==> config.mk <==
export PLATFORM = ihp-sg13g2
export DESIGN_NAME = video_fetch
export DESIGN_NICKNAME = d
export VERILOG_FILES = /design/src/rtl/video_fetch.sv
export SDC_FILE = /design/constraint.sdc
export NUM_CORES = 1
export LEC_CHECK = 0
export BUFFER_PORTS_ARGS = -buffer_cell sg13g2_buf_4
export CAP_MARGIN = 5
export CORE_ASPECT_RATIO = 2
export CORE_MARGIN = 22
export CORE_UTILIZATION = 50
export DETAILED_ROUTE_END_ITERATION = 7
export PLACE_DENSITY = 0.71
export SYNTH_ARGS = -nofsm -noshare
export SYNTH_HDL_FRONTEND = slang
export SYNTH_SLANG_ARGS = --single-unit
export TNS_END_PERCENT = 1
==> constraint.sdc <==
create_clock -name clk -period 2.51 [get_ports clk]
set_input_delay 0.1255 -clock clk [delete_from_list [all_inputs] [get_ports clk]]
set_output_delay 0.1255 -clock clk [all_outputs]
set_load 0.02 [all_outputs]
==> src/rtl/video_fetch.sv <==
// Display-memory line fetcher: reads one line of bytes per preload strobe
// and serialises them MSB first, stretching each pixel for narrow lines.
module video_fetch #(
  parameter int ADDR_W = 13
) (
  input  logic              clk,
  input  logic              resetn,
  input  logic              hsn,
  input  logic              fsn,
  input  logic              preload,
  input  logic              rowclear,
  input  logic [5:0]        width,
  input  logic              graphics,
  input  logic [ADDR_W-1:0] base,
  input  logic [7:0]        mem_data,
  output logic [ADDR_W-1:0] addr,
  output logic              rd,
  output logic              pixel,
  output logic              active
);

  typedef enum logic [1:0] {
    IDLE,
    WAIT,
    SHIFT
  } fetchStateT;

  fetchStateT        state;
  fetchStateT        stateNext;

  logic              preloadPrev;
  logic              hsnPrev;
  logic              preloadRise;
  logic              hsnFall;

  logic [ADDR_W-1:0] lineBase;
  logic              lineDone;
  logic [7:0]        hold;
  logic [7:0]        shiftReg;
  logic              rdDly;
  logic [2:0]        waitCnt;
  logic [5:0]        byteIdx;
  logic [2:0]        bitCnt;
  logic [1:0]        divCnt;
  logic [1:0]        divMax;

  logic              lastDiv;
  logic              lastBit;
  logic              lastByte;
  logic              byteStart;
  logic              moreBytes;

  assign preloadRise = preload & ~preloadPrev;
  assign hsnFall     = ~hsn & hsnPrev;

  // Clocks per pixel minus one: narrower lines stretch pixels to fill the same span.
  always_comb begin
    case (width)
      6'd16:   divMax = 2'd1;
      6'd8:    divMax = 2'd3;
      default: divMax = 2'd0;
    endcase
  end

  assign lastDiv   = (divCnt == divMax);
  assign lastBit   = (bitCnt == 3'd7);
  assign lastByte  = (byteIdx == width - 6'd1);
  assign byteStart = (divCnt == 2'd0) && (bitCnt == 3'd0);
  assign moreBytes = (byteIdx < width - 6'd1);

  // NOTE: sequential state uses non-blocking assignments so every flop samples
  // pre-edge values regardless of statement order.
  always_ff @(posedge clk or negedge resetn) begin
    if (!resetn) state <= IDLE;
    else         state <= stateNext;
  end

  // NOTE: the default assignment up front keeps this block free of inferred latches.
  always_comb begin
    stateNext = state;
    case (state)
      IDLE:    if (preloadRise) stateNext = WAIT;
      WAIT:    if (waitCnt == 3'd7) stateNext = SHIFT;
      SHIFT:   if (lastDiv && lastBit && lastByte) stateNext = IDLE;
      default: stateNext = IDLE;
    endcase
    if (!fsn) stateNext = IDLE;
  end

  always_ff @(posedge clk or negedge resetn) begin
    if (!resetn) begin
      preloadPrev <= 1'b0;
      hsnPrev     <= 1'b0;
      lineBase    <= '0;
      lineDone    <= 1'b0;
      addr        <= '0;
      rd          <= 1'b0;
      rdDly       <= 1'b0;
      hold        <= '0;
      shiftReg    <= '0;
      pixel       <= 1'b0;
      active      <= 1'b0;
      waitCnt     <= '0;
      byteIdx     <= '0;
      bitCnt      <= '0;
      divCnt      <= '0;
    end else begin
      preloadPrev <= preload;
      hsnPrev     <= hsn;
      rd          <= 1'b0;
      rdDly       <= rd;
      // Memory answers one cycle after the strobe is seen.
      if (rdDly) hold <= mem_data;

      if (!fsn) begin
        lineBase <= base;
        lineDone <= 1'b0;
        active   <= 1'b0;
        pixel    <= 1'b0;
      end else begin
        if (hsnFall && lineDone) begin
          if (graphics || rowclear) lineBase <= lineBase + ADDR_W'(width);
          lineDone <= 1'b0;
        end

        case (state)
          IDLE: begin
            if (preloadRise) begin
              rd      <= 1'b1;
              addr    <= lineBase;
              waitCnt <= 3'd1;
            end
          end
          WAIT: begin
            if (waitCnt == 3'd7) begin
              shiftReg <= hold;
              pixel    <= hold[7];
              active   <= 1'b1;
              byteIdx  <= '0;
              bitCnt   <= '0;
              divCnt   <= '0;
            end else begin
              waitCnt <= waitCnt + 3'd1;
            end
          end
          SHIFT: begin
            // Prefetch the next byte at the start of the current one.
            if (byteStart && moreBytes) begin
              rd   <= 1'b1;
              addr <= lineBase + ADDR_W'(byteIdx + 6'd1);
            end
            if (lastDiv) begin
              divCnt <= '0;
              if (lastBit) begin
                if (lastByte) begin
                  active   <= 1'b0;
                  pixel    <= 1'b0;
                  lineDone <= 1'b1;
                end else begin
                  byteIdx  <= byteIdx + 6'd1;
                  bitCnt   <= '0;
                  shiftReg <= hold;
                  pixel    <= hold[7];
                end
              end else begin
                bitCnt   <= bitCnt + 3'd1;
                shiftReg <= {shiftReg[6:0], 1'b0};
                pixel    <= shiftReg[6];
              end
            end else begin
              divCnt <= divCnt + 2'd1;
            end
          end
          default: ;
        endcase
      end
    end
  end

endmodule

==> results.json, run 1 <==
{
  "synth_fp_nets": 519,
  "rrSetupSlack_ps": 640,
  "clockBufferDepth": 2,
  "ant_nets": 0,
  "ioPinCount": 50,
  "ys.flop_type": "dfrbpq_1",
  "grt_overflow_total": 0,
  "p_seq_share_pct": 47.2,
  "place_inst": 534,
  "initial_core_util_pct": 51.1,
  "cap_violations": 0,
  "post_cts.repair.setup_buffers": 0,
  "pwr-share-clk_pct": 36.3,
  "swShare_pct": 21.3,
  "wl_per_cell_um": 27.4,
  "postLayoutCoreUtil_pct": 61.4,
  "cts-htree-levels": 4,
  "slew_violations": 0,
  "dieArea_mm2": 0.0283,
  "routed-wl-metal4_um": 653,
  "ys_warn_count": 1,
  "instances_no_fill": 559,
  "fillCellCount": 773,
  "area_growth_syn_to_layout_pct": 20.0,
  "hold_start": "base[1]",
  "gp_congestion": 0.537,
  "critPathKind": "flop to flop",
  "fp.dieW_um": 130,
  "synthDistinctLibCells": 38,
  "timing.rr.start": "byteIdx[0]",
  "period_share_pct": 74.7,
  "io_buffer_count": 49,
  "drt_iter0_markers": 300,
  "clock_latency_ps": 300,
  "yosysTopAreaCell": "dfrbpq_1",
  "dr_total_vias": 3702,
  "min_period_ps": 1870,
  "finalPower_mw": 3.62,
  "irDropWorstVdd_mv": 3.49,
  "grt_pass1_wl_um": 24200,
  "ys_seq_area_share_pct": 42.0,
  "hold_viol_final": 0,
  "grt_pass1_vias": 3606,
  "slew_headroom_pct": 78.9,
  "dp_hpwl_um": 12000,
  "p_int_mw": 2.85,
  "die_y_um": 217,
  "cp.arrival_ps": 2050,
  "worstSetupStartpointType": "flop",
  "fmax_mhz": 533,
  "first_pass_iters": 4,
  "switchingPower_uw": 773,
  "cts.clk_slew.worst_paths_ps": 30,
  "insertedDiodeCount": 0,
  "rsz0062_at_grt": "no",
  "cts_made_buffers": 17,
  "clock_skew_ps": 11.1,
  "critPathCapture": "shiftReg[1]",
  "wl_metal2_um": 9000,
  "syn_inst": 485,
  "setup_tns_ps": 0,
  "worst_slew_pin_slew_ps": 530,
  "power.leakage_nw": 413,
  "setup_viol": 0,
  "drv_fanout": 1,
  "cts-root-buf": "buf_8",
  "finalWirelength_um": 15300,
  "ff2ff_path_depth": 8,
  "clock-sinks": 64,
  "synthTopCellsByArea": "dfrbpq_1 (42%), mux2_1 (7.0%), a21oi_1 (5.2%)",
  "power_density_mw_per_mm2": 404,
  "via_per_inst": 6.62,
  "violations": "fanout limit",
  "status": "finished, violations left",
  "critical_path.max_fanout": 8,
  "post_dp_cell_area_mm2": 0.00809,
  "core_mm2": 0.0146,
  "synth_area_mm2": 0.00747,
  "avgSynthCellArea_um2": 15.4,
  "crit_required_ps": 2680,
  "hold_class": "input port to flop",
  "ys_ff_latch": 64,
  "track_usage_pct": 7.74,
  "r2r_end": "shiftReg[1]",
  "antenna_found_initial": 0,
  "row_count": 45,
  "finalNetCount": 595,
  "metal3_length_um": 5660,
  "cts_hold_buf": 6,
  "power_frac_comb_pct": 16.5,
  "synth_top_area_share_pct": 42.0,
  "drive_above_1_share_pct": 14.7,
  "drc": 0,
  "cts.repair.resized": 0,
  "startpoint": "byteIdx[0]",
  "cp-end-kind": "flop",
  "cts_tree": "built",
  "fin_area_mm2": 0.00897,
  "tapCellCount": 0,
  "grt_max_degree": 17
}
==> metal layers <==
layer / up-vias / GRT usage, % / part of all wire [%]
Metal2: 1702 / 22.6 / 59
Metal1: 1885 / - / -
Metal3: 113 / 9.76 / 37
Metal5: - / 0 / 0.065
Metal4: 2 / 0.327 / 4.3
==> cell usage in the layout, fill, tap and decap left out, types with 13 or more instances in the layout <==
cell type	count
o21ai_1	30
mux2_1	29
buf_16	16
buf_1	40
xnor2_1	19
dfrbpq_1	64
inv_1	18
nand3b_1	13
buf_4	49
nor2_1	53
nand3_1	16
nor3_1	16
a21oi_1	43
nand2_1	34
==> how the worst min path moves through the flow <==
stage,end,slack [ps],cells after the start
2_1_floorplan,hsnPrev,160,0
3_5_place_dp,rdDly,200,0
3_3_place_gp,rdDly,200,0
4_1_cts,lineBase[1],0.6,3
6_report,lineBase[1],10,3
5_1_grt,hold[4],1,2
==> metrics by stage <==
step | setup WS (ps) | hold WS, ps
3_3_place_gp | 698 | 199
3_5_place_dp | 619 | 203
5_1_grt | 474 | 1.03
2_1_floorplan | 1140 | 158
4_1_cts | 627 | 0.641
6_report | 635 | 13.6
==> worst max-delay path, cell delays in order, from the launching register on <==
cell,delay [ps]
dfrbpq_1,210
buf_1,160
buf_1,150
o21ai_1,90
a221oi_1,240
or4_1,190
nor2_2,50
o21ai_1,410
mux2_1,250
==> cell usage after synthesis, types with 13 or more instances <==
library cell and number:
nor2_1 53, buf_2 17, inv_1 18, xnor2_1 19, nand2_1 34, nor3_1 16
nand3b_1 13, dfrbpq_1 64, mux2_1 29, o21ai_1 30, nand3_1 16, buf_1 16
a21oi_1 43
==> final cells by class <==
type	instances	area, um^2	area share [%]
flip-flops and latches	64	3140	35.0
multi-input cells	360	3830	42.7
clock buffers	17	749	8.36
inverters	20	116	1.29
repair buffers	98	1140	12.7
==> cell families after synthesis <==
group           after synthesis  share of synthesized area (%)
mux                          29                           7.04
buf+inv                      61                           6.85
simple gates                203                           25.1
xor+xnor                     29                           5.63
flops                        64                           42.0
compound gates               99                           13.5
==> flip-flops by register name (all words and copies together), names as in the netlist, 2 cells and up <==
signal / flops
hold: 8
byteIdx: 6
waitCnt: 3
state: 2
bitCnt: 3
addr: 13
shiftReg: 7
divCnt: 2
lineBase: 13
==> power groups by stage <==
stage / sequential (mW) / combinational (mW) / clock (mW)
detailed placement: 1.72 / 0.588 / 0
finish: 1.71 / 0.599 / 1.31
global route: 1.73 / 0.656 / 1.38
floorplan: 1.70 / 0.390 / 0
CTS: 1.71 / 0.597 / 1.33
global placement: 1.71 / 0.571 / 0
(Power assumes the default switching activity.)
==> run 2, diff against run 1 <==
--- a/config.mk
+++ b/config.mk
@@ -5,13 +5,14 @@
 export SDC_FILE = /design/constraint.sdc
 export NUM_CORES = 1
 export LEC_CHECK = 0
+export ABC_AREA = 1
 export BUFFER_PORTS_ARGS = -buffer_cell sg13g2_buf_4
 export CAP_MARGIN = 5
 export CORE_ASPECT_RATIO = 2
 export CORE_MARGIN = 22
 export CORE_UTILIZATION = 50
 export DETAILED_ROUTE_END_ITERATION = 7
-export PLACE_DENSITY = 0.71
+export PLACE_DENSITY = 0.72
 export SYNTH_ARGS = -nofsm -noshare
 export SYNTH_HDL_FRONTEND = slang
 export SYNTH_SLANG_ARGS = --single-unit
==> constraint.sdc (replaced) <==
create_clock -name clk -period 1.9 [get_ports clk]
set_input_delay 0.095 -clock clk [delete_from_list [all_inputs] [get_ports clk]]
set_output_delay 0.095 -clock clk [all_outputs]
set_load 0.02 [all_outputs]
==> results.json, run 2 <==
{
  "ys_seq_area_share_pct": 46.5,
  "p_int_mw": 3.99,
  "grt_overflow_total": 0,
  "dieArea_mm2": 0.0263,
  "tapCellCount": 0,
  "synth_fp_nets": 513,
  "finalPower_mw": 5.17,
  "fmax_mhz": 614,
  "worst_path_most_repeated_cell": "nand3_1",
  "critPathKind": "flop to flop",
  "critPathSlowestCell": "dfrbpq_1",
  "cp-end-kind": "flop",
  "worst_slew_pin_slew_ps": 248,
  "cp.arrival_ps": 1800,
  "hold_start": "fsn",
  "irDropWorstVdd_mv": 3.71,
  "first_pass_iters": 4,
  "yosysTopAreaCell": "dfrbpq_1",
  "grt_pass1_wl_um": 21400,
  "drc": 0,
  "setup_tns_ps": 0,
  "grt_pass1_vias": 3199,
  "swShare_pct": 22.7,
  "cts_tree": "built",
  "critical-path-top-delay-family": "simple AND/OR/NAND/NOR gates",
  "slew_violations": 0,
  "fp.dieW_um": 126,
  "synthDistinctLibCells": 29,
  "worstSetupStartpointType": "flop",
  "synthTopCellsByArea": "dfrbpq_1 (46%), nand2_1 (10%), o21ai_1 (6.3%)",
  "crit_chain": "xor2_1 -> a21oi_1 -> nand2_1 -> nand3_1 -> nand2_1 -> nand2_1 -> nand3_1 -> nand3_1 -> inv_2 -> nand3_1 -> nand3_1 -> nand2_1",
  "cts-root-buf": "buf_8",
  "insertedDiodeCount": 0,
  "io_buffer_count": 49,
  "synth_area_mm2": 0.00675,
  "slew_headroom_pct": 90.1,
  "power_density_mw_per_mm2": 615,
  "die_y_um": 208,
  "setup_ws_ps": 272,
  "final_common_cell": "nand2_1",
  "place_ws_ps": 229,
  "rsz0062_at_grt": "no",
  "cts_made_buffers": 17,
  "antenna_found_initial": 0,
  "setup_viol": 0,
  "slowest_delay_ps": 220,
  "cts.clk_slew.worst_paths_ps": 30,
  "cap_violations": 0,
  "switchingPower_mw": 1.18,
  "pwr-share-clk_pct": 33.3,
  "clockBufferDepth": 2,
  "area_growth_syn_to_layout_pct": 24.5,
  "dp_hpwl_um": 11000,
  "startpoint": "lineBase[1]",
  "synth_top_area_share_pct": 46.5,
  "clock_latency_ps": 290,
  "initial_core_util_pct": 50.9,
  "finalNetCount": 602,
  "ys.flop_type": "dfrbpq_1",
  "power_frac_comb_pct": 18.3,
  "wl_per_cell_um": 24.3,
  "period_share_pct": 85.7,
  "row_count": 43,
  "via_per_inst": 5.97,
  "syn_inst": 479,
  "mostFrequentLayoutCells": "nand2_1 (94), dfrbpq_1 (64), inv_1 (55)",
  "hold_viol_final": 0,
  "ioPinCount": 50,
  "finalWirelength_um": 13700,
  "critical_path.max_fanout": 5,
  "ys_warn_count": 1,
  "dr_total_vias": 3378,
  "largestRegisters": "addr: 13 flops, lineBase: 13 flops, hold: 8 flops",
  "track_usage_pct": 7.61,
  "p_seq_share_pct": 48.4,
  "grt_max_degree": 17,
  "drv_fanout": 1,
  "cts-htree-levels": 4,
  "hold_class": "input port to flop",
  "drive_above_1_share_pct": 15.5,
  "gp_congestion": 0.517,
  "clock_skew_ps": 9.83,
  "timing.rr.start": "lineBase[1]",
  "crit_required_ps": 2070,
  "yosys.cell_count.top_type": "nand2_1",
  "drt_iter0_markers": 223,
  "path_buf_inv": 1,
  "status": "finished, violations left",
  "ys_ff_latch": 64,
  "ant_nets": 0,
  "clock-sinks": 64,
  "power.leakage_nw": 355,
  "avgSynthCellArea_um2": 14.1,
  "core_mm2": 0.0133,
  "min_period_ps": 1630,
  "violations": "fanout limit",
  "yosys-top-cells-count": "nand2_1 (94), dfrbpq_1 (64), inv_1 (55)"
}
-- run 2: cell types whose count changed in the layout (fill, tap and decap cells not counted), moves of 11 or more --
cell | previous run | this run
o21ai_1 | 30 | 47
mux2_1 | 29 | 2
nor3_1 | 16 | 3
inv_1 | 18 | 55
nand2_1 | 34 | 94
buf_1 | 40 | 29
-- run 2: path summary, 6_finish.rpt --
path	slack (ps)	cells past startpoint	to
max in group asynchronous	950	4	hsnPrev
worst min register to register	210	0	rdDly
min in group asynchronous	380	2	hold[1]
worst max register to register	270	12	lineBase[12]
worst max-delay path	270	12	lineBase[12]
worst min-delay path	20	3	lineBase[4]
-- run 2: metal layers --
metal | GRT usage [%] | wire, um | up-vias | part of all wire, %
Metal1 | - | - | 1782 | -
Metal2 | 23.1 | 8360 | 1503 | 61
Metal3 | 9.02 | 4770 | 93 | 35
Metal4 | 0.255 | 597 | 0 | 4.3
Metal5 | 0 | 0 | - | 0
-- run 2: kinds of logic (layout without fill, tap and decap cells) --
kind of cell / count (synthesis) / in the layout / share of synthesized area, %
buffers and inverters: 78 / 165 / 7.99
flip-flops: 64 / 64 / 46.5
XOR/XNOR: 22 / 22 / 4.73
AO/OA/AOI/OAI: 103 / 103 / 14.5
multiplexers: 2 / 2 / 0.538
AND/OR/NAND/NOR: 210 / 210 / 25.7
-- run 2: per-stage QoR --
step | area [um^2] | std cells | hold WS, ps | utilization [%]
after floorplan | 6750 | 479 | 127 | -
after global placement | 7450 | 537 | 192 | 56.2
after detailed placement | 7450 | 537 | 193 | 56.2
after CTS | 8400 | 566 | 3.93 | 63.3
after global routing | 8400 | 566 | 10.4 | 63.3
final | 8400 | 566 | 15.8 | 63.3
-- run 2: worst register-to-register path: cells and delay by family, from the launching register on --
kind | cells | stage delay [ps]
AND/OR/NAND/NOR | 9 | 920
flip-flops | 1 | 220
XOR/XNOR | 1 | 160
AO/OA/AOI/OAI | 1 | 120
buffers and inverters | 1 | 110
-- run 2: final cells by class --
class	count	area [um^2]
clock buffer	17	749
multi-input combinational	337	3080
sequential	64	3140
timing repair buffer	90	1120
inverter	58	321
fill	726	4860
-- run 2: power groups by stage --
stage               Sequential [mW]  Clock, mW  Combinational, mW
floorplan                      2.47          0              0.634
global route                   2.54       1.80               1.05
CTS                            2.50       1.74              0.949
detailed placement             2.51          0              0.926
finish                         2.50       1.72              0.945
global placement               2.51          0              0.897
-- run 2: what timing repair did --
item / CTS / global route
setup endpoints to repair: 0 / 2
endpoints found under the hold margin: 14 / 0
resized for setup: 0 / 1
hold buffers: 12 / 0
setup buffers: 0 / 0
==> run 3, diff against run 2 <==
--- a/config.mk
+++ b/config.mk
@@ -10,9 +10,9 @@
 export CAP_MARGIN = 5
 export CORE_ASPECT_RATIO = 2
 export CORE_MARGIN = 22
-export CORE_UTILIZATION = 50
+export CORE_UTILIZATION = 40
 export DETAILED_ROUTE_END_ITERATION = 7
-export PLACE_DENSITY = 0.72
+export PLACE_DENSITY = 0.58
 export SYNTH_ARGS = -nofsm -noshare
 export SYNTH_HDL_FRONTEND = slang
 export SYNTH_SLANG_ARGS = --single-unit
==> constraint.sdc (replaced) <==
create_clock -name clk -period 1.9 [get_ports clk]
set_input_delay 0.285 -clock clk [delete_from_list [all_inputs] [get_ports clk]]
set_output_delay 0.285 -clock clk [all_outputs]
set_load 0.02 [all_outputs]
==> results.json, run 3 (same netlist as run 2, synthesis figures left out) <==
{
  "routed-wl-metal4_um": 767,
  "cts-htree-levels": 4,
  "min_period_ps": 1670,
  "dp_hpwl_um": 11600,
  "cap_violations": 0,
  "cts_made_buffers": 17,
  "grt.busiest_layer": "Metal2",
  "die_y_um": 228,
  "grt_pass1_vias": 3355,
  "cts_tree": "built",
  "grt_max_degree": 17,
  "clock_latency_ps": 290,
  "cts_hold_buf": 0,
  "rsz0062_at_grt": "no",
  "largestRegisters": "addr: 13 flops, lineBase: 13 flops, hold: 8 flops",
  "drt_iter0_markers": 137,
  "tapCellCount": 0,
  "initial_core_util_pct": 40.6,
  "violations": "fanout limit",
  "status": "finished, violations left",
  "fmax_mhz": 601,
  "first_pass_iters": 4,
  "setup_tns_ps": 0,
  "clockBufferDepth": 2,
  "grt_pass1_wl_um": 22300,
  "row_count": 48,
  "slowest_delay_ps": 260,
  "dieArea_mm2": 0.0309,
  "area_growth_syn_to_layout_pct": 22.5,
  "ff2ff_path_depth": 14,
  "slew_headroom_pct": 83.1,
  "drv_fanout": 1,
  "min_path_cells": 1,
  "cts.clk_slew.worst_paths_ps": 30,
  "worstSetupStartpointType": "flop",
  "place_ws_ps": 28.3,
  "wl_metal2_um": 8160,
  "fp.dieW_um": 136,
  "dr_total_vias": 3248,
  "irDropWorstVdd_mv": 4.45,
  "worst_path_most_repeated_cell": "nand2_1",
  "worst_slew_pin_slew_ps": 424,
  "hold_viol_final": 0,
  "ant_nets": 0,
  "insertedDiodeCount": 0,
  "core_mm2": 0.0166,
  "drc": 0,
  "crit_chain": "inv_1 -> nand2_1 -> a21oi_1 -> nand2_1 -> nand3_1 -> nand3_1 -> nand2_1 -> nand2_1 -> nand3_1 -> nor2b_1 -> nand2_1 -> nand2_1 -> nand3_1 -> nand2_1",
  "cts.repair.resized": 0,
  "holdWs_ps": 88.7,
  "gr-usage-metal2_pct": 19.3,
  "cp-end-kind": "flop",
  "gp_congestion": 0.496,
  "slew_violations": 0,
  "finalNetCount": 598,
  "setup_ws_ps": 235,
  "rrSetupSlack_ps": 230,
  "critPathSlowestCell": "nor2b_1",
  "wl_per_cell_um": 24.8,
  "cts-root-buf": "buf_8",
  "hold_class": "input port to flop",
  "mostFrequentLayoutCells": "nand2_1 (94), dfrbpq_1 (64), inv_1 (55)",
  "track_usage_pct": 6.74,
  "via_per_inst": 5.78,
  "power_density_mw_per_mm2": 627,
  "metal4_usage_pct": 0.229,
  "post_cts.repair.setup_buffers": 0,
  "clock-sinks": 64,
  "setup_viol": 0,
  "clock_skew_ps": 6.97,
  "grt_overflow_total": 0,
  "finalWirelength_um": 13900,
  "cp.arrival_ps": 1840,
  "antenna_found_initial": 0,
  "power.leakage_nw": 568,
  "io_buffer_count": 49,
  "metal3_length_um": 5010,
  "drive_above_1_share_pct": 15.8,
  "critical_path.max_fanout": 8,
  "grt_use_metal3_pct": 8.69,
  "critPathKind": "flop to flop",
  "ioPinCount": 50,
  "crit_required_ps": 2070,
  "final_common_cell": "nand2_1",
  "period_share_pct": 87.6
}
[run 3: cell count changes in the layout (fill, tap and decap cells not counted), sizes merged]
cell	change
dlygate4sd3	-12
buf	+8
[run 3: area by class of cell]
cell class | instances | area (um^2)
clock buffers | 17 | 749
inverters | 58 | 321
flip-flops and latches | 64 | 3140
multi-input cells | 337 | 3070
fillers | 1017 | 8370
repair buffers | 86 | 983
[run 3: critical path: cells and delay by family, from the launching register on]
family | cells | cell delay (ps)
simple gates | 12 | 1130
flops | 1 | 230
buf+inv | 1 | 110
compound gates | 1 | 110
[run 3: path summary, 6_finish.rpt]
check / from / end
worst min-delay path: hsn / hsnPrev
min in group asynchronous: resetn / addr[12]
worst max register to register: lineBase[1] / addr[11]
max in group asynchronous: resetn / byteIdx[3]
worst min register to register: rd / rdDly
worst max-delay path: lineBase[1] / addr[11]
[run 3: stage by stage]
| stage | util, % | std cells | power [mW] | area [um^2] |
|---|---|---|---|---|
| 6_report | 49.7 | 562 | 5.18 | 8260 |
| 5_1_grt | 49.7 | 562 | 5.42 | 8260 |
| 4_1_cts | 49.7 | 562 | 5.23 | 8260 |
| 3_5_place_dp | 45.2 | 545 | 3.47 | 7510 |
| 2_1_floorplan | - | 479 | 3.10 | 6750 |
| 3_3_place_gp | 45.2 | 545 | 3.45 | 7510 |
[run 3: layer usage]
metal	vias to the layer above	share of wire, %
Metal1	1778	-
Metal2	1409	59
Metal3	61	36
Metal4	0	5.5
Metal5	-	0
[run 3: report_power, final]
part           switching (mW)  internal, mW
Clock                   0.480          1.26
Sequential              0.188          2.31
Combinational           0.517         0.431
